==> src/rtl/wallace_mult_pipe.sv <==
// rtl/wallace_mult_pipe.sv - pipelined Wallace-tree multiplier, unsigned or Baugh-Wooley signed per transaction
module wallace_mult_pipe #(
    parameter int WIDTH       = 8,
    parameter int PIPE_STAGES = 3
) (
    input  logic                 clk,
    input  logic                 rst,
    input  logic                 in_valid,
    output logic                 in_ready,
    input  logic                 in_signed,
    input  logic [WIDTH-1:0]     in_a,
    input  logic [WIDTH-1:0]     in_b,
    output logic                 out_valid,
    input  logic                 out_ready,
    output logic [2*WIDTH-1:0]   out_prod
);

    localparam int PW   = 2 * WIDTH;
    localparam int ROWS = WIDTH + 1;

    typedef logic [ROWS-1:0][PW-1:0] rows_t;

    function automatic int rows_after(input int layers);
        int r;
        r = ROWS;
        for (int i = 0; i < layers; i++) r = 2 * (r / 3) + r % 3;
        return r;
    endfunction

    function automatic int count_layers();
        int r;
        int n;
        r = ROWS;
        n = 0;
        for (int i = 0; i < 64; i++) begin
            if (r > 2) begin
                r = 2 * (r / 3) + r % 3;
                n++;
            end
        end
        return n;
    endfunction

    localparam int LAYERS = count_layers();

    // Layer l lives in stage floor(l*S/L): layers spread evenly, CPA stays in the last stage.
    function automatic int stage_of(input int l);
        return (l * PIPE_STAGES) / LAYERS;
    endfunction

    function automatic int first_layer(input int s);
        int res;
        res = -1;
        for (int l = LAYERS - 1; l >= 0; l--) if (stage_of(l) == s) res = l;
        return res;
    endfunction

    function automatic int last_layer(input int s);
        int res;
        res = -1;
        for (int l = 0; l < LAYERS; l++) if (stage_of(l) == s) res = l;
        return res;
    endfunction

    // One Wallace layer: every complete triple of rows goes through 3:2 counters, leftovers pass
    // straight down. Columns holding only two live bits collapse to half adders.
    function automatic rows_t csa_layer(input rows_t x, input int n);
        rows_t y;
        int    g;
        y = '0;
        g = n / 3;
        for (int k = 0; k < ROWS / 3; k++) begin
            if (k < g) begin
                y[2*k]   = x[3*k] ^ x[3*k+1] ^ x[3*k+2];
                y[2*k+1] = ((x[3*k] & x[3*k+1]) | (x[3*k] & x[3*k+2]) | (x[3*k+1] & x[3*k+2])) << 1;
            end
        end
        for (int k = 0; k < 2; k++) begin
            if (k < n % 3) y[2*g+k] = x[3*g+k];
        end
        return y;
    endfunction

    rows_t                  pp;
    logic [PIPE_STAGES-1:0] vld;
    logic [PW-1:0]          prod_q;
    logic                   advance;

    // Baugh-Wooley: invert the terms with exactly one sign bit, add 2^W + 2^(2W-1).
    always_comb begin
        pp = '0;
        for (int i = 0; i < WIDTH; i++) begin
            for (int j = 0; j < WIDTH; j++) begin
                pp[i][i+j] = (in_a[j] & in_b[i]) ^
                             (in_signed & ((i == WIDTH - 1) != (j == WIDTH - 1)));
            end
        end
        if (in_signed) begin
            pp[WIDTH][WIDTH] = 1'b1;
            pp[WIDTH][PW-1]  = 1'b1;
        end
    end

    for (genvar l = 0; l < LAYERS; l++) begin : g_layer
        localparam int SL = stage_of(l);
        rows_t din;
        rows_t dout;
        if (l == first_layer(SL)) begin : g_head
            if (SL == 0) begin : g_first
                assign din = pp;
            end else begin : g_from_reg
                assign din = g_stage[SL-1].g_reg.bank_q;
            end
        end else begin : g_chain
            assign din = g_layer[l-1].dout;
        end
        assign dout = csa_layer(din, rows_after(l));
    end

    for (genvar s = 0; s < PIPE_STAGES; s++) begin : g_stage
        localparam int LL = last_layer(s);
        rows_t dout;
        if (LL >= 0) begin : g_tail
            assign dout = g_layer[LL].dout;
        end else if (s == 0) begin : g_pass_pp
            assign dout = pp;
        end else begin : g_pass_reg
            assign dout = g_stage[s-1].g_reg.bank_q;
        end

        if (s < PIPE_STAGES - 1) begin : g_reg
            rows_t bank_q;
            always_ff @(posedge clk) begin
                if (rst) begin
                    bank_q <= '0;
                end else if (advance) begin
                    bank_q <= dout;
                end
            end
        end else begin : g_cpa
            always_ff @(posedge clk) begin
                if (rst) begin
                    prod_q <= '0;
                end else if (advance) begin
                    prod_q <= dout[0] + dout[1];
                end
            end
        end
    end

    always_ff @(posedge clk) begin
        if (rst) begin
            vld <= '0;
        end else if (advance) begin
            vld <= (vld << 1) | PIPE_STAGES'(in_valid);
        end
    end

    assign out_valid = vld[PIPE_STAGES-1];
    assign advance   = !out_valid | out_ready;
    assign in_ready  = advance | rst;
    // Bubble stages may carry stale data; mask it at the port.
    assign out_prod  = out_valid ? prod_q : '0;

endmodule
==> config.mk <==
export PLATFORM = asap7
export DESIGN_NAME = wallace_mult_pipe
export DESIGN_NICKNAME = d
export VERILOG_FILES = /design/src/rtl/wallace_mult_pipe.sv
export SDC_FILE = /design/constraint.sdc
export NUM_CORES = 1
export LEC_CHECK = 0
export ABC_AREA = 1
export BUFFER_PORTS_ARGS = -buffer_cell BUFx2_ASAP7_75t_R
export CAP_MARGIN = 25
export CORE_MARGIN = 1
export CORE_UTILIZATION = 40
export CORNER = TC
export CTS_BUF_LIST = BUFx16f_ASAP7_75t_R
export CTS_CLUSTER_DIAMETER = 25
export DETAILED_ROUTE_END_ITERATION = 16
export PLACE_DENSITY_LB_ADDON = 0.3
export SKIP_LAST_GASP = 1
export SYNTH_ARGS = -nofsm -noshare
export SYNTH_HDL_FRONTEND = slang
export SYNTH_SLANG_ARGS = --single-unit
==> constraint.sdc <==
# times in ps, capacitances in fF
create_clock -name clk -period 317 [get_ports clk]
set_input_delay 15.85 -clock clk [delete_from_list [all_inputs] [get_ports clk]]
set_output_delay 15.85 -clock clk [all_outputs]
set_load 1 [all_outputs]
# Yosys cells after proc, flatten, opt, wreduce, memory -nomap -nowiden
# Cells that the tools add are included.
word_totals:
  register_bits: 127
  in_bits: 21
  out_inout_bits: 18
  wordCells: 143
op_classes:
  add_sub_neg: 1
  muxes: 2
  n_bitwise: 130
  reduce_logical: 1
op_table:
  columns: ["op", "count"]
  rows:
  - ["$and A15 B15 Y15", 12]
  - ["$or A15 B15 Y15", 12]
  - ["$xor A16 B16 Y16", 7]
  - ["$and A1 B1 Y1", 64]
  - ["$add A16 B16 Y16", 1]
  - ["$mux W16", 1]
  - ["$xor A10 B16 Y16", 1]
  - ["$xor A15 B16 Y16", 1]
  - ["$and A14 B15 Y15", 1]
  - ["$and A15 B9 Y15", 1]
  - ["$or A15 B10 Y15", 1]
  - ["$or A15 B13 Y15", 1]
  - ["$xor A14 B15 Y15", 1]
  - ["$and A14 B9 Y14", 1]
  - ["$xor A1 B1 Y1", 14]
  - ["$and A11 B13 Y13", 1]
  - ["$and A12 B13 Y13", 1]
  - ["$xor A12 B13 Y13", 1]
  - ["$and A11 B12 Y12", 1]
  - ["$xor A11 B12 Y12", 1]
  - ["$and A8 B10 Y10", 1]
  - ["$and A9 B10 Y10", 1]
  - ["$xor A9 B10 Y10", 1]
  - ["$and A8 B9 Y9", 1]
  - ["5 further kinds", 6]

# Longest topological paths before layout
# Gate-level depths: netlist (run 1).
logic_depth:
  word_depth: 8
  depth_mapped: 11
  depth_no_buf: 11

# Worst setup path after synthesis (run 1)
# No wires, ideal clock.
synth_timing:
  path_type: "reg-to-reg"
  start: "register g_stage[1].g_reg.bank_q (netlist bit g_layer[3].din[23])"
  end: "register prod_q[15]"
  setup_time_ps: 20.7
  t_arrival_ps: 312.8
  t_required_ps: 296.3
  setup_slack_ps: -16.5
  path_stages_with_launch: 11
  n_path_buf: 0
  synth_period_minus_slack_ps: 333.5
  path_cell_list: "DFFHQNx1 > INVx1 > FAx1 > INVx1 > OAI21x1 > AOI21x1 > OAI21x1 > OAI21x1 > AOI21x1 > AND2x2 > OAI21x1"
synth_via:
  elab_chain_cells: 4
  elab_cells_between_ends: 7
  classes_between: "add/sub: 1; bitwise: 6"
synth_lines:
  columns: ["item", "line_no", "source"]
  rows:
  - ["from (decl)", "132", "rows_t bank_q;"]
  - ["from (signal assigned)", "137", "bank_q <= dout;"]
  - ["$and A15 B15 Y15", "75", "y[2*k+1] = ((x[3*k] & x[3*k+1]) | (x[3*k] & x[3*k+2]) | (x[3*k+1] & x[3*k+2])) << 1;"]
  - ["$or A15 B15 Y15 (2 in a row)", "75", null]
  - ["$add A16 B16 Y16 *", "145", "prod_q <= dout[0] + dout[1];"]
  - ["to (signal assigned)", "145", null]
  - ["to (decl)", "86", "logic [PW-1:0] prod_q;"]
# Mark *: on every way between the ends. The rest lies on a longest branch, timed or not.
# A chain may end at the register's enable or synchronous reset.

# Final worst setup path (run 1)
layout_timing:
  start: "register g_stage[1].g_reg.bank_q (netlist bit g_layer[3].din[8])"
  end: "register prod_q[12]"
# Same word-level chain as after synthesis.

==> results of run 1 <==
-- worst max-delay path by stage --
stage / slack, ps / cells past startpoint / to
2_1_floorplan: -17 / 10 / prod_q[15]
5_1_grt: -9 / 10 / prod_q[12]
3_5_place_dp: -22 / 10 / prod_q[12]
3_3_place_gp: -13 / 10 / prod_q[12]
4_1_cts: 0.4 / 10 / prod_q[12]
6_report: 4 / 10 / prod_q[12]
-- logic make-up after synthesis --
kind of cell	after synthesis	synth area share, %
DFF	95	35.0
xor gates and xnor gates	38	7.75
adders and majority gates	33	8.43
and+or+nand+nor	146	16.7
AOI/OAI and AO/OA	143	22.6
buffers and inverters	140	9.55
-- per-layer routing --
metal	GRT usage [%]	part of all wire (%)
M2	16.2	46
M7	0	0
M3	11.5	46
M6	0	0
M4	1.33	5.8
M5	1.80	2.2
-- cell usage in the layout, fill, tap and decap left out, drive strengths merged, types with 19 or more instances in the layout --
| cell type | count |
|---|---|
| INV | 108 |
| DFFHQN | 95 |
| BUF | 86 |
| NAND2 | 58 |
| OAI22 | 51 |
| NOR2 | 36 |
| FA | 32 |
| XOR2 | 31 |
| AND2 | 28 |
| AO32 | 22 |
| AO22 | 19 |
-- stage by stage --
| stage | cell area [µm²] | hold slack [ps] | TNS (ps) |
|---|---|---|---|
| floorplan | 79.3 | 24.9 | -52.8 |
| global placement | 85.1 | 42.0 | -35.8 |
| detailed placement | 85.1 | 42.0 | -88.8 |
| CTS | 88.8 | 4.71 | 0 |
| global route | 89.2 | 3.69 | -17.0 |
| finish | 89.2 | 4.70 | 0 |
-- cell usage after synthesis, types with 7 or more instances --
library cell / number / area (µm²)
AND2x2: 27 / 2.36
AND3x1: 9 / 0.787
AO21x1: 17 / 1.49
AO22x1: 19 / 2.49
AO32x1: 22 / 2.57
AOI21x1: 8 / 0.933
BUFx2: 25 / 1.82
BUFx3: 10 / 0.875
DFFHQNx1: 95 / 27.7
FAx1: 32 / 6.53
INVx1: 99 / 4.33
NAND2x1: 57 / 4.99
NOR2x1: 32 / 2.80
OA21x2: 8 / 0.816
OAI21x1: 16 / 1.87
OAI22x1: 51 / 7.44
OR2x2: 7 / 0.612
OR3x1: 7 / 0.612
XNOR2x2: 7 / 1.12
XOR2x2: 28 / 4.49
-- cell type report --
| cell class | instances | area (µm²) | share of cell area (%) |
|---|---|---|---|
| inverters | 103 | 4.65 | 5.21 |
| well taps | 102 | 2.97 | 3.33 |
| repair buffers | 76 | 6.31 | 7.08 |
| clock buffers | 10 | 3.21 | 3.59 |
| multi-input cells | 360 | 44.0 | 49.3 |
| clock inverters | 5 | 0.394 | 0.441 |
| flip-flops and latches | 95 | 27.7 | 31.0 |
-- worst max-delay path, cell delays in order (launching register included) --
cell and delay (ps):
DFFHQNx1 54, INVx1 16, FAx1 75, NOR2x1 28
BUFx3 24, AO21x1 20, AOI21x1 19, INVx2 13
AOI21x1 13, AND2x2 23, OAI21x1 11
-- where the power goes --
part	switching [mW]	internal [mW]	leakage, nW
Clock	0.144	0.223	5.55
Sequential	0.0243	0.414	21.2
Combinational	0.138	0.125	46.7
-- registers in the layout, summed over array words and instances, names as in the netlist --
name and count:
vld 3, g_layer.din 76, prod_q 16
-- timing repair --
action                                  in CTS  in global routing
pin swaps                                    3                  6
endpoints found under the setup margin       6                  5
hold buffers                                 1                  0
gates resized for setup                      0                  3
endpoints found under the hold margin        1                  0
setup buffers                                1                  4
==> out/metrics.yaml, run 1 <==
initialDrtViolationCount: 148
syn-num-nets: 648
synth_cells: 595
hpwlAfterDp_um: 1000
path_clk_slew_ps: 12
wl_per_cell_um: 1.73
ctsRootBufferMaster: "BUFx16f"
fillCellCount: 958
postRouteAntennaNets: 0
min_path_cells: 3
ys_warn_count: 1
max_freq_mhz: 3190
reg2reg_from: "g_layer[3].din[8]"
wl_m2_um: 599
dp_slack_ps: -22.1
initial_core_util_pct: 41.0
cts_inserted_buffers: 9
die_width_um: 16.1
cts_tree: "done"
end_kind: "register"
min_to: "g_layer[2].din[12]"
die_y_um: 16.1
grt_pass1_vias: 4582
syn_avg_cell_area_um2: 0.133
drtPass1Iterations: 4
worstSetupPathType: "register to register"
finalSetupViolations: 0
synth-async-reset-ratio_pct: 0
tightest_slew_ps: 133
max-slew-margin-rel_pct: 58.4
hold_path.class: "input pin to register"
core-area_um2: 193
hold_viol_final: 0
synth_area_um2: 79.2
diodes: 0
rows: 51
stdcell_count: 751
clock_path_buffers: 2
io_pins: 39
status: "finished, final reports clean"
htree_levels: 3
synth_seq_area_share_pct: 35.0
grt_pass1_wl_mm: 2.17
nNetsFinal: 698
drc_errors: 0
io_buffers: 38
rsz0062_at_grt: "true"
report.final.slew_viol_count: 0
wirelength_mm: 1.30
yosys_most_used_dff: "DFFHQNx1"
r2r_cells: 10
crit_arrival_ps: 345
period_share_pct: 98.8
areaGrowthSynthToFinish_pct: 12.7
place.gp.congestion: 0.520
ys_ff_latch: 95
hold_start: "rst"
min_period_ps: 313
utilization_pct: 46.2
crit_path_start: "g_layer[3].din[8]"
via_per_inst: 6.50
clkLatencyLatePin_ps: 51
report.power.total_mw: 1.07
grt_overflow: 0
placed_cells: 730
finalClockSkew_ps: 7.77
synth_cell_types: 32
ir_drop_uv: 4200
cts_sinks: 95
worstReg2RegEnd: "prod_q[12]"
power_density_mw_per_mm2: 12000
route.m4.wl_um: 75
grt_max_degree: 43
worst_setup_path_start_kind: "register"
drive_above_1_share_pct: 28.2
m3_length_um: 592
cp.required_ps: 349
track_usage_pct: 6.30
r2r_slack_ps: 4
num_vias: 4885
dieArea_um2: 258
fin_ws_ps: 3.87
p_leak_nw: 73.5
maxCapViolations: 0
critPathMaxFanout: 4
Note: power is estimated with default switching activity, not from simulation.
==> run 2: changes to the inputs <==
clock period = 325 ps   (was 317 ps; I/O delays follow)
==> run 2 against run 1 <==
Die area is the same. Flip-flop and latch count is the same. Final cell count shrank 0.53%. First-iteration DRC count shrank 16%. Clock-buffer cell count is the same. Worst hold slack gained 1.7 ps. Critical endpoint unchanged.
==> out/metrics.yaml, run 2 (synthesis results as in run 1) <==
placed_cells: 722  # was 730
multi_input_area_um2: 44.0  # unchanged
status: "finished, final reports clean"  # unchanged
io_pins: 39  # unchanged
io_buffers: 38  # unchanged
core-area_um2: 193  # unchanged
p_leak_nw: 72.6  # was 73.5 nW
cp_slowest_cell: "FAx1"  # unchanged
hold_path.class: "input pin to register"  # unchanged
fin_area_um2: 88.8  # was 89.2 µm²
grt_overflow: 0  # unchanged
hold_viol_final: 0  # unchanged
mostFrequentLayoutCell: "INVx1"  # unchanged
fin_ws_ps: 15.5  # was 3.87 ps
place.gp.congestion: 0.526  # was 0.520
m2_usage_pct: 16.0  # was 16.2%
cp.required_ps: 358  # was 349 ps
drtPass1Iterations: 4  # unchanged
die_width_um: 16.1  # unchanged
stdcell_count: 747  # was 751
wl_per_cell_um: 1.67  # was 1.73 µm
seq_area_um2: 27.7  # unchanged
rsz0062_at_grt: "false"  # was true
postRouteAntennaNets: 0  # unchanged
drc_errors: 0  # unchanged
htree_levels: 3  # unchanged
whs_ps: 6.44  # was 4.70 ps
power_frac_comb_pct: 24.3  # was 24.7%
utilization_pct: 45.9  # was 46.2%
report.power.total_mw: 1.04  # was 1.07 mW
most-common-layout-cells: "98 x INVx1, 95 x DFFHQNx1, 57 x NAND2x1, 51 x OAI22x1, 39 x BUFx2"  # was 96 x INVx1, 95 x DFFHQNx1, 57 x NAND2x1, 51 x OAI22x1, 39 x BUFx2
die_y_um: 16.1  # unchanged
finalClockSkew_ps: 4.68  # was 7.77 ps
critPathMaxFanout: 4  # unchanged
cts_inserted_buffers: 9  # unchanged
grt.busiest_layer: "M2"  # unchanged
rows: 51  # unchanged
crit_chain: "INVx2 > FAx1 > NOR2x1 > NOR2x1 > AND2x2 > AOI21x1 > INVx2 > AOI21x1 > OAI21x1 > OAI21x1"  # was INVx1 > FAx1 > NOR2x1 > BUFx3 > AO21x1 > AOI21x1 > INVx2 > AOI21x1 > AND2x2 > OAI21x1
worstSetupPathType: "register to register"  # unchanged
initial_core_util_pct: 41.0  # unchanged
maxCapViolations: 0  # unchanged
power_density_mw_per_mm2: 11700  # was 12000 mW/mm²
hpwlAfterDp_um: 971  # was 1000 µm
dp_slack_ps: -13.9  # was -22.1 ps
ctsRootBufferMaster: "BUFx16f"  # unchanged
grt_pass1_vias: 4542  # was 4582
period_share_pct: 95.2  # was 98.8%
ir_drop_uv: 6000  # was 4200 µV
wirelength_mm: 1.25  # was 1.30 mm
track_usage_pct: 6.16  # was 6.30%
diodes: 0  # unchanged
tightest_slew_ps: 114  # was 133 ps
max_freq_mhz: 3230  # was 3190 MHz
finalSetupViolations: 0  # unchanged
gr-usage-m4_pct: 1.30  # was 1.33%
clkLatencyLatePin_ps: 49  # was 51 ps
clock_path_buffers: 2  # unchanged
report.final.slew_viol_count: 0  # unchanged
critPathTopFamily: "adder cells"  # unchanged
grtUsagem3_pct: 10.8  # was 11.5%
initialDrtViolationCount: 125  # was 148
switching_power_mw: 0.297  # was 0.307 mW
areaGrowthSynthToFinish_pct: 12.1  # was 12.7%
slowest_delay_ps: 74  # was 75 ps
dieArea_um2: 258  # unchanged
path_clk_slew_ps: 12  # about the same
max-slew-margin-rel_pct: 64.5  # was 58.4%
setup_tns_ps: 0  # unchanged
worst_setup_path_start_kind: "register"  # unchanged
min_period_ps: 310  # was 313 ps
end_kind: "register"  # unchanged
cts_tree: "done"  # unchanged
p_seq_share_pct: 41.2  # was 41.0%
fillCellCount: 917  # was 958
critPathBufInv: 2  # was 3
nNetsFinal: 693  # was 698
via_per_inst: 6.44  # was 6.50
cts_sinks: 95  # unchanged
num_vias: 4812  # was 4885
clkPwrFrac_pct: 34.5  # was 34.3%
switching_share_pct: 28.7  # about the same
largest_reg_flops: 76  # unchanged
grt_pass1_wl_mm: 2.11  # was 2.17 mm
drive_above_1_share_pct: 27.4  # was 28.2%
post_dp_cell_area_um2: 84.3  # was 85.1 µm²
crit_arrival_ps: 342  # was 345 ps
grt_max_degree: 43  # unchanged
p_int_mw: 0.739  # was 0.762 mW
-- run 2: cell count changes in the layout (fill, tap and decap cells not counted), sizes merged --
cell	previous run	this run
BUF	86	81
INV	108	109
-- run 2: cell type report --
type                            instances  share of cell area [%]
Timing Repair Buffer                   71                    6.55
Clock inverter                          6                   0.493
Inverter                              103                    5.22
Clock buffer                           10                    3.61
Sequential cell                        95                    31.2
Multi-Input combinational cell        360                    49.6
Tap cell                              102                    3.35
-- run 2: worst paths after layout --
check	startpoint	end	slack, ps	depth (start not counted)
max	g_layer[3].din[24]	prod_q[12]	15	10
min	in_b[0]	g_layer[2].din[0]	6	2
max reg2reg	g_layer[3].din[24]	prod_q[12]	15	10
min reg2reg	g_layer[3].din[43]	g_layer[3].din[43]	51	1
-- run 2: what timing repair did --
action,CTS,global route
resized for setup,0,2
setup endpoints to repair,2,4
setup buffers,1,7
hold buffers,1,0
pin swaps,1,7
hold endpoints to repair,1,0
-- run 2: power by group through the flow --
stage	logic [mW]	registers (mW)	clock network (mW)
floorplan	0.212	0.436	0
global placement	0.242	0.436	0
detailed placement	0.244	0.437	0
CTS	0.246	0.428	0.361
global route	0.265	0.429	0.372
finish	0.252	0.427	0.358
-- run 2: per-layer routing --
layer | vias up | routed length [µm]
M1 | 1949 | -
M2 | 2652 | 584
M3 | 182 | 544
M4 | 25 | 83
M5 | 2 | 36
M6 | 2 | 0
M7 | - | 0
==> run 3: changes to the inputs <==
CORE_UTILIZATION = 35   (was 40)
==> run 3 against run 2 <==
Routed wire length is 4.2% higher. Combinational power is 2% lower. Critical endpoint is now prod_q[11]. Total power hardly changed. Non-clock buffer count is 5 lower. Core utilization is 5.9 points lower. Clock skew is 1.5 ps higher.
==> out/metrics.yaml, run 3 (synthesis results as in run 1) <==
num_vias: 4808  # was 4812
fin_ws_ps: 7.37  # was 15.5 ps
grt_overflow: 0  # unchanged
worstSetupPathType: "register to register"  # unchanged
placed_cells: 728  # was 722
initial_core_util_pct: 35.5  # was 41.0%
diodes: 0  # unchanged
clock_path_buffers: 2  # unchanged
drc_errors: 0  # unchanged
areaGrowthSynthToFinish_pct: 12.6  # was 12.1%
clkLatencyLatePin_ps: 50  # was 49 ps
finalSetupViolations: 0  # unchanged
core-area_um2: 223  # was 193 µm²
largest_reg_flops: 76  # unchanged
dieArea_um2: 290  # was 258 µm²
cts_tree: "done"  # unchanged
min_period_ps: 318  # was 310 ps
cts_sinks: 95  # unchanged
rows: 55  # was 51
report.final.slew_viol_count: 0  # unchanged
worst_setup_path_start_kind: "register"  # unchanged
max_freq_mhz: 3150  # was 3230 MHz
switching_power_mw: 0.314  # was 0.297 mW
p_int_mw: 0.723  # was 0.739 mW
setup_tns_ps: 0  # unchanged
via_per_inst: 6.41  # was 6.44
place.gp.congestion: 0.556  # was 0.526
htree_levels: 3  # unchanged
power_frac_comb_pct: 23.9  # was 24.3%
report.power.total_mw: 1.04  # about the same
grt_pass1_vias: 4583  # was 4542
io_pins: 39  # unchanged
cts_inserted_buffers: 9  # unchanged
most-common-layout-cells: "98 x INVx1, 95 x DFFHQNx1, 57 x NAND2x1, 51 x OAI22x1, 39 x BUFx2"  # unchanged
clkPwrFrac_pct: 34.9  # was 34.5%
track_usage_pct: 5.82  # was 6.16%
rsz0062_at_grt: "true"  # was false
cp.required_ps: 354  # was 358 ps
switching_share_pct: 30.3  # was 28.7%
crit_arrival_ps: 346  # was 342 ps
stdcell_count: 750  # was 747
maxCapViolations: 0  # unchanged
p_leak_nw: 71.7  # was 72.6 nW
io_buffers: 38  # unchanged
hpwlAfterDp_mm: 1.00  # was 971 µm
ir_drop_uv: 4540  # was 6000 µV
critPathMaxFanout: 3  # was 4
nNetsFinal: 688  # was 693
power_density_mw_per_mm2: 11600  # was 11700 mW/mm²
hold_path.class: "input pin to register"  # unchanged
postRouteAntennaNets: 0  # unchanged
hold_viol_final: 0  # unchanged
grt_max_degree: 43  # unchanged
tightest_slew_ps: 140  # was 114 ps
ctsRootBufferMaster: "BUFx16f"  # unchanged
whs_ps: 5.52  # was 6.44 ps
initialDrtViolationCount: 126  # was 125
mostFrequentLayoutCell: "INVx1"  # unchanged
grt_pass1_wl_mm: 2.21  # was 2.11 mm
period_share_pct: 97.7  # was 95.2%
drive_above_1_share_pct: 26.9  # was 27.4%
wl_per_cell_um: 1.73  # was 1.67 µm
drtPass1Iterations: 3  # was 4
die_width_um: 17.0  # was 16.1 µm
p_seq_share_pct: 41.2  # about the same
path_clk_slew_ps: 14  # was 12 ps
finalClockSkew_ps: 6.20  # was 4.68 ps
status: "finished, final reports clean"  # unchanged
die_y_um: 17.0  # was 16.1 µm
end_kind: "register"  # unchanged
dp_slack_ps: -15.3  # was -13.9 ps
wirelength_mm: 1.30  # was 1.25 mm
max-slew-margin-rel_pct: 56.1  # was 64.5%
run 3: cell count changes in the layout (fill, tap and decap cells not counted):
cell and change:
BUFx3 -5, CKINVDCx5p33 +1, INVx6 +1, BUFx16f -1, CKINVDCx6p67 +2, INVx2 -3
run 3: area by class of cell:
| type | instances | area, µm² |
|---|---|---|
| inverters | 103 | 4.62 |
| fillers | 1032 | 134 |
| repair buffers | 66 | 5.38 |
| multi-input cells | 360 | 44.0 |
| clock inverters | 7 | 1.41 |
| flip-flops and latches | 95 | 27.7 |
| clock buffers | 9 | 2.89 |
| well taps | 110 | 3.21 |
run 3: metal layers:
layer  GRT usage (%)  routed length [µm]  up-vias
M7                 0                   0        -
M6                 0                   0        0
M5              1.63                  25        0
M4              1.79                  90       26
M3              10.3                 584      170
M2              14.9                 600     2675
M1                 -                   -     1937
run 3: timing repair:
action	in CTS	in global routing
setup endpoints to repair	2	4
resized for setup	0	1
pin swaps	1	9
hold buffers	1	0
setup buffers	1	4
gates cloned	0	0
endpoints found under the hold margin	1	0
run 3: power groups by stage:
stage	logic [mW]	registers [mW]	clock network, mW
2_1_floorplan	0.212	0.436	0
3_3_place_gp	0.243	0.436	0
3_5_place_dp	0.246	0.437	0
4_1_cts	0.248	0.427	0.366
5_1_grt	0.262	0.428	0.379
6_report	0.248	0.427	0.362
run 3: critical path, stage by stage (launching register included):
cell and delay [ps]:
DFFHQNx1 58, XOR2x1 32, NAND2x1 22, INVx1 17, FAx1 38, AOI21x1 23
OAI21x1 23, OAI21x1 21, BUFx3 25, AO21x1 23, OAI22x1 13
run 3: worst paths after layout:
path                                          from  slack, ps  depth (start not counted)            endpoint
worst max-delay path            g_layer[3].din[21]          7                         10          prod_q[11]
worst min-delay path                       in_b[0]          6                          2   g_layer[2].din[0]
worst max register to register  g_layer[3].din[21]          7                         10          prod_q[11]
worst min register to register  g_layer[3].din[42]         51                          1  g_layer[3].din[42]
run 3: through the flow:
stage	area (µm²)	util, %
floorplan	79.3	-
global placement	84.4	37.8
detailed placement	84.4	37.8
CTS	88.8	39.8
global route	89.2	40.0
finish	89.2	40.0
